--- config.mk ---
export PLATFORM = ihp-sg13g2
export DESIGN_NAME = axi4lite_slave_regs
export DESIGN_NICKNAME = d
export VERILOG_FILES = /design/src/rtl/axi4lite_slave_regs.sv
export SDC_FILE = /design/constraint.sdc
export NUM_CORES = 1
export LEC_CHECK = 0
export BUFFER_PORTS_ARGS = -buffer_cell sg13g2_buf_2
export CAP_MARGIN = 15
export CORE_UTILIZATION = 55
export CTS_CLUSTER_SIZE = 8
export DETAILED_ROUTE_END_ITERATION = 8
export PLACE_DENSITY = 0.78
export RECOVER_POWER = 25
export SETUP_SLACK_MARGIN = 0.4
export SLEW_MARGIN = 15
export SYNTH_ARGS = -nofsm -noshare
export SYNTH_HDL_FRONTEND = slang
export SYNTH_SLANG_ARGS = --single-unit
export TNS_END_PERCENT = 50
--- constraint.sdc ---
create_clock -name ACLK -period 1.5 [get_ports ACLK]
set_clock_uncertainty 0.2 [all_clocks]
set_input_delay 0.075 -clock ACLK [delete_from_list [all_inputs] [get_ports ACLK]]
set_output_delay 0.075 -clock ACLK [all_outputs]
set_load 0.05 [all_outputs]
--- src/rtl/axi4lite_slave_regs.sv ---
// AXI4-Lite responder over a word-addressed register file; write and read FSMs run concurrently.
// Define AXI_SLV_ERR_EN to answer out-of-window accesses with SLVERR; otherwise they complete as OKAY.
module axi4lite_slave_regs #(
    parameter int                    ADDR_WIDTH = 32,
    parameter int                    DATA_WIDTH = 32,
    parameter logic [ADDR_WIDTH-1:0] BASE_ADDR  = 32'h0000_0600,
    parameter int                    NUM_REGS   = 16
) (
    input  logic                      ACLK,
    input  logic                      ARESETN,

    input  logic [ADDR_WIDTH-1:0]     AWADDR,
    input  logic [2:0]                AWPROT,
    input  logic                      AWVALID,
    output logic                      AWREADY,

    input  logic [DATA_WIDTH-1:0]     WDATA,
    input  logic [DATA_WIDTH/8-1:0]   WSTRB,
    input  logic                      WVALID,
    output logic                      WREADY,

    output logic [1:0]                BRESP,
    output logic                      BVALID,
    input  logic                      BREADY,

    input  logic [ADDR_WIDTH-1:0]     ARADDR,
    input  logic [2:0]                ARPROT,
    input  logic                      ARVALID,
    output logic                      ARREADY,

    output logic [DATA_WIDTH-1:0]     RDATA,
    output logic [1:0]                RRESP,
    output logic                      RVALID,
    input  logic                      RREADY
);
    localparam int STRB_WIDTH = DATA_WIDTH / 8;
    localparam int IDX_WIDTH  = (NUM_REGS > 1) ? $clog2(NUM_REGS) : 1;
    localparam int LIM_WIDTH  = ADDR_WIDTH + 1;
    localparam logic [LIM_WIDTH-1:0] WIN_LO = {1'b0, BASE_ADDR};
    localparam logic [LIM_WIDTH-1:0] WIN_HI = WIN_LO + LIM_WIDTH'(4 * NUM_REGS);

    localparam logic [1:0] RESP_OKAY = 2'b00;
`ifdef AXI_SLV_ERR_EN
    localparam logic [1:0] RESP_OOR  = 2'b10;
`else
    localparam logic [1:0] RESP_OOR  = 2'b00;
`endif

    localparam logic [0:0] W_IDLE = 1'b0;
    localparam logic [0:0] W_RESP = 1'b1;
    localparam logic [0:0] R_IDLE = 1'b0;
    localparam logic [0:0] R_DATA = 1'b1;

    logic [DATA_WIDTH-1:0] regs [NUM_REGS];

    logic [0:0]            w_state;
    logic [0:0]            r_state;
    logic                  aw_held;
    logic                  w_held;
    logic [ADDR_WIDTH-1:0] aw_addr_q;
    logic [DATA_WIDTH-1:0] w_data_q;
    logic [STRB_WIDTH-1:0] w_strb_q;

    logic                  aw_hs;
    logic                  w_hs;
    logic                  b_hs;
    logic                  ar_hs;
    logic                  r_hs;
    logic                  wr_commit;
    logic [ADDR_WIDTH-1:0] wr_addr;
    logic [DATA_WIDTH-1:0] wr_data;
    logic [STRB_WIDTH-1:0] wr_strb;
    logic [ADDR_WIDTH-1:0] wr_off;
    logic [ADDR_WIDTH-1:0] rd_off;
    logic [IDX_WIDTH-1:0]  wr_idx;
    logic [IDX_WIDTH-1:0]  rd_idx;
    logic                  wr_in_range;
    logic                  rd_in_range;
    logic                  unused_bits;

    function automatic logic in_window(input logic [ADDR_WIDTH-1:0] addr);
        return ({1'b0, addr} >= WIN_LO) && ({1'b0, addr} < WIN_HI);
    endfunction

    assign aw_hs = AWVALID && AWREADY;
    assign w_hs  = WVALID && WREADY;
    assign b_hs  = BVALID && BREADY;
    assign ar_hs = ARVALID && ARREADY;
    assign r_hs  = RVALID && RREADY;

    // A channel captured on an earlier edge is served from its latch, otherwise straight from the bus.
    assign wr_addr = aw_held ? aw_addr_q : AWADDR;
    assign wr_data = w_held  ? w_data_q  : WDATA;
    assign wr_strb = w_held  ? w_strb_q  : WSTRB;

    assign wr_commit = (w_state == W_IDLE) && (aw_held || aw_hs) && (w_held || w_hs);

    assign wr_in_range = in_window(wr_addr);
    assign rd_in_range = in_window(ARADDR);
    assign wr_off      = wr_addr - BASE_ADDR;
    assign rd_off      = ARADDR - BASE_ADDR;
    assign wr_idx      = wr_off[IDX_WIDTH+1:2];
    assign rd_idx      = rd_off[IDX_WIDTH+1:2];

    assign unused_bits = &{1'b0, AWPROT, ARPROT, wr_off, rd_off};

    always_ff @(posedge ACLK) begin
        if (!ARESETN) begin
            w_state   <= W_IDLE;
            aw_held   <= 1'b0;
            w_held    <= 1'b0;
            aw_addr_q <= '0;
            w_data_q  <= '0;
            w_strb_q  <= '0;
            AWREADY   <= 1'b0;
            WREADY    <= 1'b0;
            BVALID    <= 1'b0;
            BRESP     <= RESP_OKAY;
        end else begin
            case (w_state)
                W_IDLE: begin
                    if (wr_commit) begin
                        w_state <= W_RESP;
                        aw_held <= 1'b0;
                        w_held  <= 1'b0;
                        AWREADY <= 1'b0;
                        WREADY  <= 1'b0;
                        BVALID  <= 1'b1;
                        BRESP   <= wr_in_range ? RESP_OKAY : RESP_OOR;
                    end else begin
                        if (aw_hs) begin
                            aw_held   <= 1'b1;
                            aw_addr_q <= AWADDR;
                        end
                        if (w_hs) begin
                            w_held   <= 1'b1;
                            w_data_q <= WDATA;
                            w_strb_q <= WSTRB;
                        end
                        AWREADY <= !(aw_held || aw_hs);
                        WREADY  <= !(w_held || w_hs);
                    end
                end
                W_RESP: begin
                    if (b_hs) begin
                        w_state <= W_IDLE;
                        BVALID  <= 1'b0;
                        AWREADY <= 1'b1;
                        WREADY  <= 1'b1;
                    end
                end
                default: w_state <= W_IDLE;
            endcase
        end
    end

    always_ff @(posedge ACLK) begin
        if (!ARESETN) begin
            for (int i = 0; i < NUM_REGS; i++) begin
                regs[i] <= '0;
            end
        end else if (wr_commit && wr_in_range) begin
            for (int b = 0; b < STRB_WIDTH; b++) begin
                if (wr_strb[b]) begin
                    regs[wr_idx][8*b +: 8] <= wr_data[8*b +: 8];
                end
            end
        end
    end

    // Read samples the array before any same-edge commit lands, so it sees the old value.
    always_ff @(posedge ACLK) begin
        if (!ARESETN) begin
            r_state <= R_IDLE;
            ARREADY <= 1'b0;
            RVALID  <= 1'b0;
            RDATA   <= '0;
            RRESP   <= RESP_OKAY;
        end else begin
            case (r_state)
                R_IDLE: begin
                    if (ar_hs) begin
                        r_state <= R_DATA;
                        ARREADY <= 1'b0;
                        RVALID  <= 1'b1;
                        if (rd_in_range) begin
                            RDATA <= regs[rd_idx];
                            RRESP <= RESP_OKAY;
                        end else begin
                            RDATA <= '0;
                            RRESP <= RESP_OOR;
                        end
                    end else begin
                        ARREADY <= 1'b1;
                    end
                end
                R_DATA: begin
                    if (r_hs) begin
                        r_state <= R_IDLE;
                        RVALID  <= 1'b0;
                        ARREADY <= 1'b1;
                    end
                end
                default: r_state <= R_IDLE;
            endcase
        end
    end

endmodule

# Yosys cells after proc, flatten, opt, wreduce, memory -nomap -nowiden
# Memories as Yosys holds them, arrays and structs flattened.
# Index checks and enable logic that the tools add are counted.
[totals]
register_bits = 109
ram_bits = 512
input_bits = 113
out_inout_bits = 41
wordCells = 99
n_memories = 1
[mem_list]
columns = ["name", "words", "width", "rd", "rd_clocked_by_memory_dff", "wr", "line_no", "text"]
rows = [
  ["regs", 16, 32, 1, 0, 16, "54", "logic [DATA_WIDTH-1:0] regs [NUM_REGS];"],
]
[classes]
addsub = 2
order_cmp = 4
eq_ne = 4
muxes = 48
bitwise = 3
reduce_logical = 24
[op_table]
columns = ["cell", "n"]
rows = [
  ["32-bit 2-to-1 mux", 4],
  ["32-bit by 11-bit >= comparator with 1-bit output (second input constant)", 2],
  ["32-bit by 11-bit less-than comparator with 1-bit output (second input constant)", 2],
  ["1-bit 2-to-1 mux", 34],
  ["32-bit OR reduction", 1],
  ["1-bit one-hot mux with 2 select lines", 7],
  ["4-bit 2-to-1 mux", 3],
  ["6-bit by 1-bit subtractor with 6-bit output (second input constant)", 2],
  ["1-bit logical AND", 10],
  ["2-bit AND reduction", 5],
  ["3-bit AND reduction", 2],
  ["2-bit by 1-bit != test with 1-bit output (second input constant)", 2],
  ["2-bit != test (second input constant)", 2],
  ["2-bit nonzero test", 2],
  ["1-bit NOT", 3],
  ["1-bit logical NOT", 2],
  ["1-bit logical OR", 2],
]

# Logic depth before layout (Yosys ltp)
# Gate-level depths: netlist of the first run.
[logic_depth]
word_depth = 10
mapped_depth = 9
mapped_depth_nobuf = 5

# Worst setup path after synthesis of the first run
# OpenSTA, ideal clock, no wires.
[synth_timing]
kind = "register to register"
startpoint = "reg WREADY"
endpoint = "mem regs[0][14]"
setup_time_ps = 122
arrival_ps = 1315
t_required_ps = 1178
slack_ps = -138
path_stages_with_launch = 9
path_buffers = 3
synth_period_minus_slack_ps = 1638
path_cell_list = "dfrbpq_1 a21o_1 buf_4 nand4_1 buf_8 or3_1 a21oi_1 buf_4 mux2_1"
[synth_lines]
columns = ["item", "line_no", "text"]
rows = [
  ["start, declared", "20", "output logic WREADY,"],
  ["start signal, assigned", "141", "WREADY <= !(w_held || w_hs);"],
  ["end, declared", "54", ""],
]

==> impl_metrics.prom, run 1 <==
# TYPE chip_impl_metric gauge
chip_impl_info{name="critical_path.reg2reg.startpoint",value="aw_held"} 1
chip_impl_info{name="r2r_end",value="regs[11][16]"} 1
chip_impl_metric{name="p_seq_frac",unit=""} 0.569
chip_impl_metric{name="path_buf_inv",unit=""} 5
chip_impl_metric{name="ctsHtreeMaxLevel",unit=""} 4
chip_impl_metric{name="dr_vias_cell",unit=""} 5.951
chip_impl_metric{name="synth.ff_latch_count",unit=""} 619
chip_impl_metric{name="post_synth_num_cell_types",unit=""} 36
chip_impl_metric{name="path_max_fanout",unit=""} 8
chip_impl_metric{name="wire_length_reported_by_the_detailed_router",unit="microns"} 117700
chip_impl_metric{name="timing.fmax",unit="MHz"} 560.9
chip_impl_metric{name="power_switching_share",unit=""} 0.1603
chip_impl_metric{name="drt-initial-drc-count",unit=""} 1089
chip_impl_metric{name="power.static_leakage",unit="nW"} 2798
chip_impl_metric{name="netSwitchingPower",unit="mW"} 6.361
chip_impl_metric{name="postCtsHoldBufs",unit=""} 69
chip_impl_metric{name="insertedDiodeCount",unit=""} 0
chip_impl_metric{name="route.detailed.drc",unit=""} 0
chip_impl_metric{name="final.min_clock_period",unit="ps"} 1783
chip_impl_metric{name="grt_max_degree",unit=""} 17
chip_impl_metric{name="cts.path.max_buffers",unit=""} 3
chip_impl_info{name="worstSetupStartpointType",value="flop"} 1
chip_impl_metric{name="chipHeight",unit="microns"} 366.3
chip_impl_metric{name="clock-sinks",unit=""} 619
chip_impl_metric{name="syn_area",unit="sq um"} 60350
chip_impl_metric{name="drv_fanout",unit=""} 1
chip_impl_metric{name="hold_vio_cnt_final",unit=""} 7
chip_impl_metric{name="internal_power",unit="mW"} 33.32
chip_impl_metric{name="place.detailed.hpwl",unit="microns"} 87450
chip_impl_info{name="worstHoldEndpoint",value="w_held"} 1
chip_impl_metric{name="antenna_violations_before_repair",unit=""} 0
chip_impl_metric{name="multi_input_comb_area",unit="sq um"} 24930
chip_impl_metric{name="worstSkewPairLatency",unit="ps"} 340
chip_impl_metric{name="wl_per_cell",unit="microns"} 30.58
chip_impl_metric{name="power.share.combinational",unit=""} 0.067
chip_impl_info{name="netlist.top_cell.by_area",value="dfrbpq_1"} 1
chip_impl_info{name="cp_slowest_cell",value="dfrbpq_2"} 1
chip_impl_metric{name="std_cell_rows",unit=""} 87
chip_impl_info{name="critical_path.endpoint_type",value="flop"} 1
chip_impl_metric{name="synth_seq_area_share",unit=""} 0.5025
chip_impl_info{name="critical_path.top_delay_family",value="buffers and inverters"} 1
chip_impl_metric{name="gpl.final_weighted_congestion",unit=""} 0.5731
chip_impl_metric{name="io_buffers",unit=""} 139
chip_impl_metric{name="yosys.area.top_type_share",unit=""} 0.5025
chip_impl_info{name="outcome",value="finished, violations left"} 1
chip_impl_metric{name="io-pin-count",unit=""} 154
chip_impl_info{name="hold_path_startpoint",value="WVALID"} 1
chip_impl_metric{name="utilization",unit=""} 0.6833
chip_impl_info{name="worstSetupPathType",value="reg2reg"} 1
chip_impl_metric{name="total_die_area",unit="sq um"} 134100
chip_impl_metric{name="power.density",unit="nW/um^2"} 533.9
chip_impl_metric{name="ir_drop",unit="mV"} 18.34
chip_impl_metric{name="r2r_setup_slack",unit="ps"} -280
chip_impl_info{name="critical_path.cell_chain",value="buf_2, buf_1, nor2b_1, a22oi_1, buf_8, buf_8, nor3_1, o21ai_1, buf_8, mux2_1"} 1
chip_impl_metric{name="timing.critical_path.arrival",unit="ps"} 1800
chip_impl_metric{name="first_global_vias",unit=""} 24350
chip_impl_metric{name="place_area",unit="sq um"} 68090
chip_impl_metric{name="layoutNonFillerInstCount",unit=""} 3848
chip_impl_info{name="setup_repair_after_global_routing_missed_its_margin",value="yes"} 1
chip_impl_metric{name="ant_nets",unit=""} 0
chip_impl_metric{name="fin_crit_sh",unit=""} 1.189
chip_impl_info{name="worst_hold_path_type",value="in2reg"} 1
chip_impl_metric{name="timing.slew.headroom",unit=""} 0.8976
chip_impl_metric{name="worst_r2r_path_depth",unit=""} 10
chip_impl_metric{name="setup_slack",unit="ps"} -283.0
chip_impl_metric{name="clkTransAtPathRegs",unit="ps"} 20
chip_impl_metric{name="drive_above_1_share",unit=""} 0.1551
chip_impl_info{name="cts.root.buffer_cell",value="buf_16"} 1
chip_impl_metric{name="area_delta_synth_final",unit="%"} 23.14
chip_impl_info{name="failed_checks",value="negative hold slack, max-fanout violations, negative setup slack"} 1
chip_impl_metric{name="cp.required",unit="ps"} 1520
chip_impl_info{name="clock_tree_from_tritoncts",value="done"} 1
chip_impl_metric{name="drt-pass1-iter-count",unit=""} 5
chip_impl_info{name="layout.cells.most_common_list",value="619 x tiehi, 616 x dfrbpq_1, 527 x mux2_1, 516 x and2_1, 245 x buf_1"} 1
chip_impl_metric{name="start_util",unit=""} 0.5549
chip_impl_metric{name="hold-worst-slack",unit="ps"} -142.4
chip_impl_metric{name="slew_viol_final",unit=""} 0
chip_impl_info{name="cp_common_cell",value="buf_8"} 1
chip_impl_metric{name="finish.net_count",unit=""} 3960
chip_impl_info{name="synth.area.top_cells",value="dfrbpq_1 50%, mux2_1 16%, mux4_1 8.1%"} 1
chip_impl_metric{name="filler_cell_count",unit=""} 4516
chip_impl_metric{name="setup_violations",unit=""} 529
chip_impl_metric{name="synth_cells",unit=""} 2713
chip_impl_metric{name="layout_cell_area_excl_fill",unit="sq um"} 74320
chip_impl_metric{name="synthesis.area_per_instance",unit="sq um"} 22.25
chip_impl_metric{name="p_clk_frac",unit=""} 0.363
chip_impl_metric{name="report.power.total",unit="mW"} 39.68
chip_impl_metric{name="well_tap_count",unit=""} 0
chip_impl_metric{name="worst_hold_path.num_cells",unit=""} 4
chip_impl_metric{name="numCtsBuffers",unit=""} 95
chip_impl_metric{name="numPlacedInstances",unit=""} 3671
chip_impl_metric{name="regArea",unit="sq um"} 30330
chip_impl_metric{name="grt_usage",unit=""} 0.1145
chip_impl_metric{name="slowest_delay",unit="ps"} 200
chip_impl_metric{name="die_x",unit="microns"} 366.3
chip_impl_metric{name="maxCapViolations",unit=""} 0
chip_impl_metric{name="yosysWarningCount",unit=""} 1
chip_impl_info{name="layout_commonest_cell",value="tiehi"} 1
chip_impl_metric{name="coreArea",unit="sq um"} 108800
chip_impl_metric{name="routed-via-count",unit=""} 22901
chip_impl_metric{name="worstMarginPinSlew",unit="ps"} 256.7
chip_impl_metric{name="setup_total_negative_slack",unit="ps"} -94330
chip_impl_metric{name="grt_pass1_wl",unit="microns"} 180800
chip_impl_metric{name="grt_remaining_overflow",unit=""} 0
## per-stage QoR
| stage | hold WS (ps) | setup WS, ps |
|---|---|---|
| finish | -142.4 | -283.0 |
| detailed placement | 61.58 | -268.4 |
| global placement | 50.97 | -245.2 |
| global route | -174.9 | -340.0 |
| CTS | -240.4 | -255.5 |
| floorplan | -21.47 | 8.259 |
## power groups by stage
| stage | Combinational [mW] | Clock, mW | Sequential, mW |
|---|---|---|---|
| floorplan | 1.66 | 0 | 22.8 |
| global placement | 2.37 | 0 | 22.8 |
| detailed placement | 2.43 | 0 | 22.8 |
| CTS | 2.59 | 14.5 | 22.6 |
| global route | 2.87 | 15.1 | 22.6 |
| finish | 2.67 | 14.4 | 22.6 |
## routing by layer
metal   up-vias  track usage  share of wire  routed length [microns]
Metal5        -            0       0.000085                       10
Metal4        4     0.005738          0.033                     3936
Metal3      521       0.1718           0.41                    48760
Metal2    10676       0.2920           0.55                    64980
Metal1    11700            -              -                        -
## flip-flops by register name, indices dropped and copies added, names as in the netlist, 4 cells and up
| register | cells |
|---|---|
| w_strb_q | 4 |
| aw_addr_q | 30 |
| regs | 512 |
| w_data_q | 32 |
| RDATA | 32 |
## worst max path at each step
stage | cells after the start | from | slack (ps) | end
3_3_place_gp | 8 | aw_held | -250 | regs[8][23]
4_1_cts | 10 | aw_held | -260 | regs[7][16]
3_5_place_dp | 10 | aw_held | -270 | regs[3][4]
5_1_grt | 10 | aw_held | -340 | regs[7][22]
2_1_floorplan | 8 | WREADY | 8 | regs[0][14]
6_report | 10 | aw_held | -280 | regs[11][16]
## synth_stat cells
cell           instances
or4_1                  3
dfrbpq_1             619
inv_2                  1
mux2_2                21
or4_2                  1
a22oi_1              104
dlygate4sd1_1         12
nor3_2                 1
nor3_1                63
buf_16                 8
tielo                  1
a21o_1                 1
nor4_2                 5
nor2_1                15
dlygate4sd2_1         11
and4_1                 1
mux2_1               527
inv_1                 44
buf_8                122
nand2_1              106
nand4_1                9
o21ai_1               64
nor2b_1               10
nand3b_1               1
and2_1               517
buf_4                 51
nand2_2                1
or3_1                  3
nand2b_1              67
mux4_1               128
tiehi                  1
nor4_1                 8
a21oi_1               76
and3_1                 2
buf_1                 65
buf_2                 44
## layout make-up
| class | count | area share |
|---|---|---|
| Sequential cell | 619 | 0.4081 |
| Inverter | 45 | 0.003320 |
| Multi-Input combinational cell | 1734 | 0.3354 |
| Timing Repair Buffer | 729 | 0.1325 |
| Tie cell | 623 | 0.06084 |
| Clock buffer | 98 | 0.05981 |
## logic make-up after synthesis
kind of cell           share of synthesized area
buffers and inverters                    0.09001
DFF                                       0.5025
and+or+nand+nor                           0.1211
other                                  0.0002405
AOI/OAI and AO/OA                        0.03995
muxes                                     0.2462
## worst reg2reg max path, delay by kind of cell, from the launching register on
family,cells,stage delay [ps]
AOI/OAI and AO/OA,2,250
buffers and inverters,5,580
DFF,1,200
muxes,1,130
and+or+nand+nor,2,290
## timing repair
action                                 4_1_cts  5_1_grt
pin swaps                                   62       17
endpoints found under the hold margin      326        7
setup buffers                                7        3
resized for setup                           52       21
setup endpoints to repair                  613      616
Note: power is estimated with default switching activity, not from simulation.
==> run 2: changes to the inputs <==
--- a/config.mk
+++ b/config.mk
@@ -7,6 +7,7 @@
 export LEC_CHECK = 0
 export BUFFER_PORTS_ARGS = -buffer_cell sg13g2_buf_2
 export CAP_MARGIN = 15
+export CORE_ASPECT_RATIO = 0.6
 export CORE_UTILIZATION = 55
 export CTS_CLUSTER_SIZE = 8
 export DETAILED_ROUTE_END_ITERATION = 8
==> impl_metrics.prom, run 2 (same netlist as run 1, synthesis figures left out) <==
# TYPE chip_impl_metric gauge
chip_impl_metric{name="timing.critical_path.arrival",unit="ps"} 1780
chip_impl_metric{name="grt_max_degree",unit=""} 17
chip_impl_info{name="critical_path.endpoint_type",value="flop"} 1
chip_impl_info{name="cts.root.buffer_cell",value="buf_16"} 1
chip_impl_info{name="critical_path.reg2reg.startpoint",value="aw_held"} 1
chip_impl_metric{name="worst_hold_path.num_cells",unit=""} 4
chip_impl_info{name="setup_repair_after_global_routing_missed_its_margin",value="yes"} 1
chip_impl_metric{name="drt-initial-drc-count",unit=""} 1066
chip_impl_metric{name="power.static_leakage",unit="nW"} 2751
chip_impl_metric{name="power.density",unit="nW/um^2"} 535.9
chip_impl_metric{name="std_cell_rows",unit=""} 67
chip_impl_metric{name="gpl.final_weighted_congestion",unit=""} 0.4733
chip_impl_metric{name="ant_nets",unit=""} 0
chip_impl_info{name="hold_path_startpoint",value="WVALID"} 1
chip_impl_metric{name="insertedDiodeCount",unit=""} 0
chip_impl_metric{name="dr_vias_cell",unit=""} 5.928
chip_impl_metric{name="cts.path.max_buffers",unit=""} 3
chip_impl_metric{name="drt-pass1-iter-count",unit=""} 5
chip_impl_metric{name="wire_length_reported_by_the_detailed_router",unit="microns"} 121100
chip_impl_metric{name="numCtsBuffers",unit=""} 95
chip_impl_metric{name="first_global_vias",unit=""} 24604
chip_impl_metric{name="ir_drop",unit="mV"} 16.04
chip_impl_metric{name="postCtsHoldBufs",unit=""} 70
chip_impl_metric{name="setup_violations",unit=""} 536
chip_impl_metric{name="cp.required",unit="ps"} 1510
chip_impl_metric{name="die_x",unit="microns"} 462.7
chip_impl_info{name="worst_hold_path_type",value="in2reg"} 1
chip_impl_metric{name="total_die_area",unit="sq um"} 134900
chip_impl_info{name="clock_tree_from_tritoncts",value="done"} 1
chip_impl_metric{name="path_max_fanout",unit=""} 8
chip_impl_info{name="outcome",value="finished, violations left"} 1
chip_impl_metric{name="worst_r2r_path_depth",unit=""} 10
chip_impl_info{name="layout_top_registers",value="regs (512), RDATA (32), w_data_q (32)"} 1
chip_impl_metric{name="start_util",unit=""} 0.5578
chip_impl_metric{name="ctsHtreeMaxLevel",unit=""} 4
chip_impl_metric{name="place_area",unit="sq um"} 68130
chip_impl_metric{name="grt_remaining_overflow",unit=""} 0
chip_impl_metric{name="drv_fanout",unit=""} 1
chip_impl_metric{name="setup_slack",unit="ps"} -276.6
chip_impl_info{name="regMostFlops",value="regs"} 1
chip_impl_metric{name="place.detailed.hpwl",unit="microns"} 91750
chip_impl_metric{name="detailedPlace.worstSlack",unit="ps"} -305.8
chip_impl_metric{name="wl_per_cell",unit="microns"} 31.22
chip_impl_metric{name="chipHeight",unit="microns"} 291.6
chip_impl_metric{name="slew_viol_final",unit=""} 0
chip_impl_metric{name="filler_cell_count",unit=""} 4550
chip_impl_metric{name="io_buffers",unit=""} 139
chip_impl_metric{name="well_tap_count",unit=""} 0
chip_impl_metric{name="antenna_violations_before_repair",unit=""} 0
chip_impl_metric{name="coreArea",unit="sq um"} 108200
chip_impl_metric{name="io-pin-count",unit=""} 154
chip_impl_metric{name="report.power.total",unit="mW"} 39.74
chip_impl_info{name="layout_commonest_cell",value="tiehi"} 1
chip_impl_metric{name="area_delta_synth_final",unit="%"} 22.84
chip_impl_metric{name="fin_crit_sh",unit=""} 1.184
chip_impl_metric{name="grt_usage",unit=""} 0.1142
chip_impl_metric{name="routed-via-count",unit=""} 22994
chip_impl_metric{name="timing.fmax",unit="MHz"} 562.9
chip_impl_metric{name="final.min_clock_period",unit="ps"} 1777
chip_impl_metric{name="route.detailed.drc",unit=""} 0
chip_impl_metric{name="largest_register_ffs",unit=""} 512
chip_impl_metric{name="layout_cell_area_excl_fill",unit="sq um"} 74140
chip_impl_info{name="worstSetupPathType",value="reg2reg"} 1
chip_impl_metric{name="hold_vio_cnt_final",unit=""} 7
chip_impl_metric{name="maxCapViolations",unit=""} 0
chip_impl_metric{name="grt_pass1_wl",unit="microns"} 183900
chip_impl_metric{name="worstMarginPinSlew",unit="ps"} 764.4
chip_impl_metric{name="worstSkewPairLatency",unit="ps"} 330
chip_impl_metric{name="drive_above_1_share",unit=""} 0.1511
chip_impl_metric{name="clock-sinks",unit=""} 619
chip_impl_metric{name="clkTransAtPathRegs",unit="ps"} 30
chip_impl_metric{name="setup_total_negative_slack",unit="ps"} -105780
chip_impl_info{name="worstSetupStartpoint",value="aw_held"} 1
chip_impl_metric{name="hold-worst-slack",unit="ps"} -152.0
chip_impl_info{name="worstHoldEndpoint",value="w_held"} 1
chip_impl_info{name="layout.cells.most_common_list",value="619 x tiehi, 614 x dfrbpq_1, 527 x mux2_1, 517 x and2_1, 276 x buf_1"} 1
chip_impl_metric{name="finish.net_count",unit=""} 3991
chip_impl_info{name="r2r_end",value="regs[1][18]"} 1
chip_impl_info{name="worstSetupStartpointType",value="flop"} 1
chip_impl_info{name="failed_checks",value="negative hold slack, max-fanout violations, negative setup slack"} 1
chip_impl_metric{name="timing.slew.headroom",unit=""} 0.6952
chip_impl_metric{name="r2r_setup_slack",unit="ps"} -280
[run 2: layer usage]
metal,wire length [microns],part of all wire,track usage,vias to the layer above
Metal1,-,-,-,11748
Metal2,63400,0.52,0.2740,10777
Metal3,54760,0.45,0.1881,469
Metal4,2927,0.024,0.003018,0
Metal5,0,0,0,-
[run 2: critical path: stages, from the launching register on]
cell      delay, ps
dfrbpq_2        180
nor4_2          110
nand4_1         140
buf_2           120
nor4_2          180
buf_8           140
buf_16           90
buf_16           70
o21ai_1         100
buf_4           150
mux2_1          150
[run 2: power breakdown]
part / total (mW) / internal (mW) / switching (mW)
registers: 22.6 / 22.5 / 0.0482
clock network: 14.5 / 9.49 / 4.99
logic: 2.68 / 1.28 / 1.40
total: 39.7 / 33.3 / 6.43
[run 2: how the worst max path moves through the flow]
stage / to / slack, ps / cells past startpoint
after global placement: regs[14][5] / -290 / 11
after CTS: regs[1][18] / -290 / 10
after detailed placement: regs[1][19] / -310 / 11
after global routing: regs[11][16] / -400 / 10
after floorplan: regs[0][14] / 8 / 8
final: regs[1][18] / -280 / 10
[run 2: stage by stage]
stage,utilization,hold slack (ps),std cells
after CTS,0.6847,-229.8,3877
final,0.6853,-152.0,3879
after floorplan,-,-21.47,3334
after global placement,0.6296,49.91,3704
after detailed placement,0.6298,59.26,3706
after global routing,0.6853,-208.9,3879
[run 2: cell type report]
cell class	count	area, sq um	area share
flip-flops and latches	619	30330	0.4091
repair buffers	760	9729	0.1312
tie cells	623	4521	0.06098
clock buffers	98	4445	0.05996
inverters	45	246.8	0.003328
multi-input cells	1734	24870	0.3354
[run 2: repair_timing]
item                                   CTS  global route
endpoints found under the hold margin  264             7
setup endpoints to repair              614           616
setup buffers                            3             2
gates resized for setup                 43            10
pin swaps                               55            16
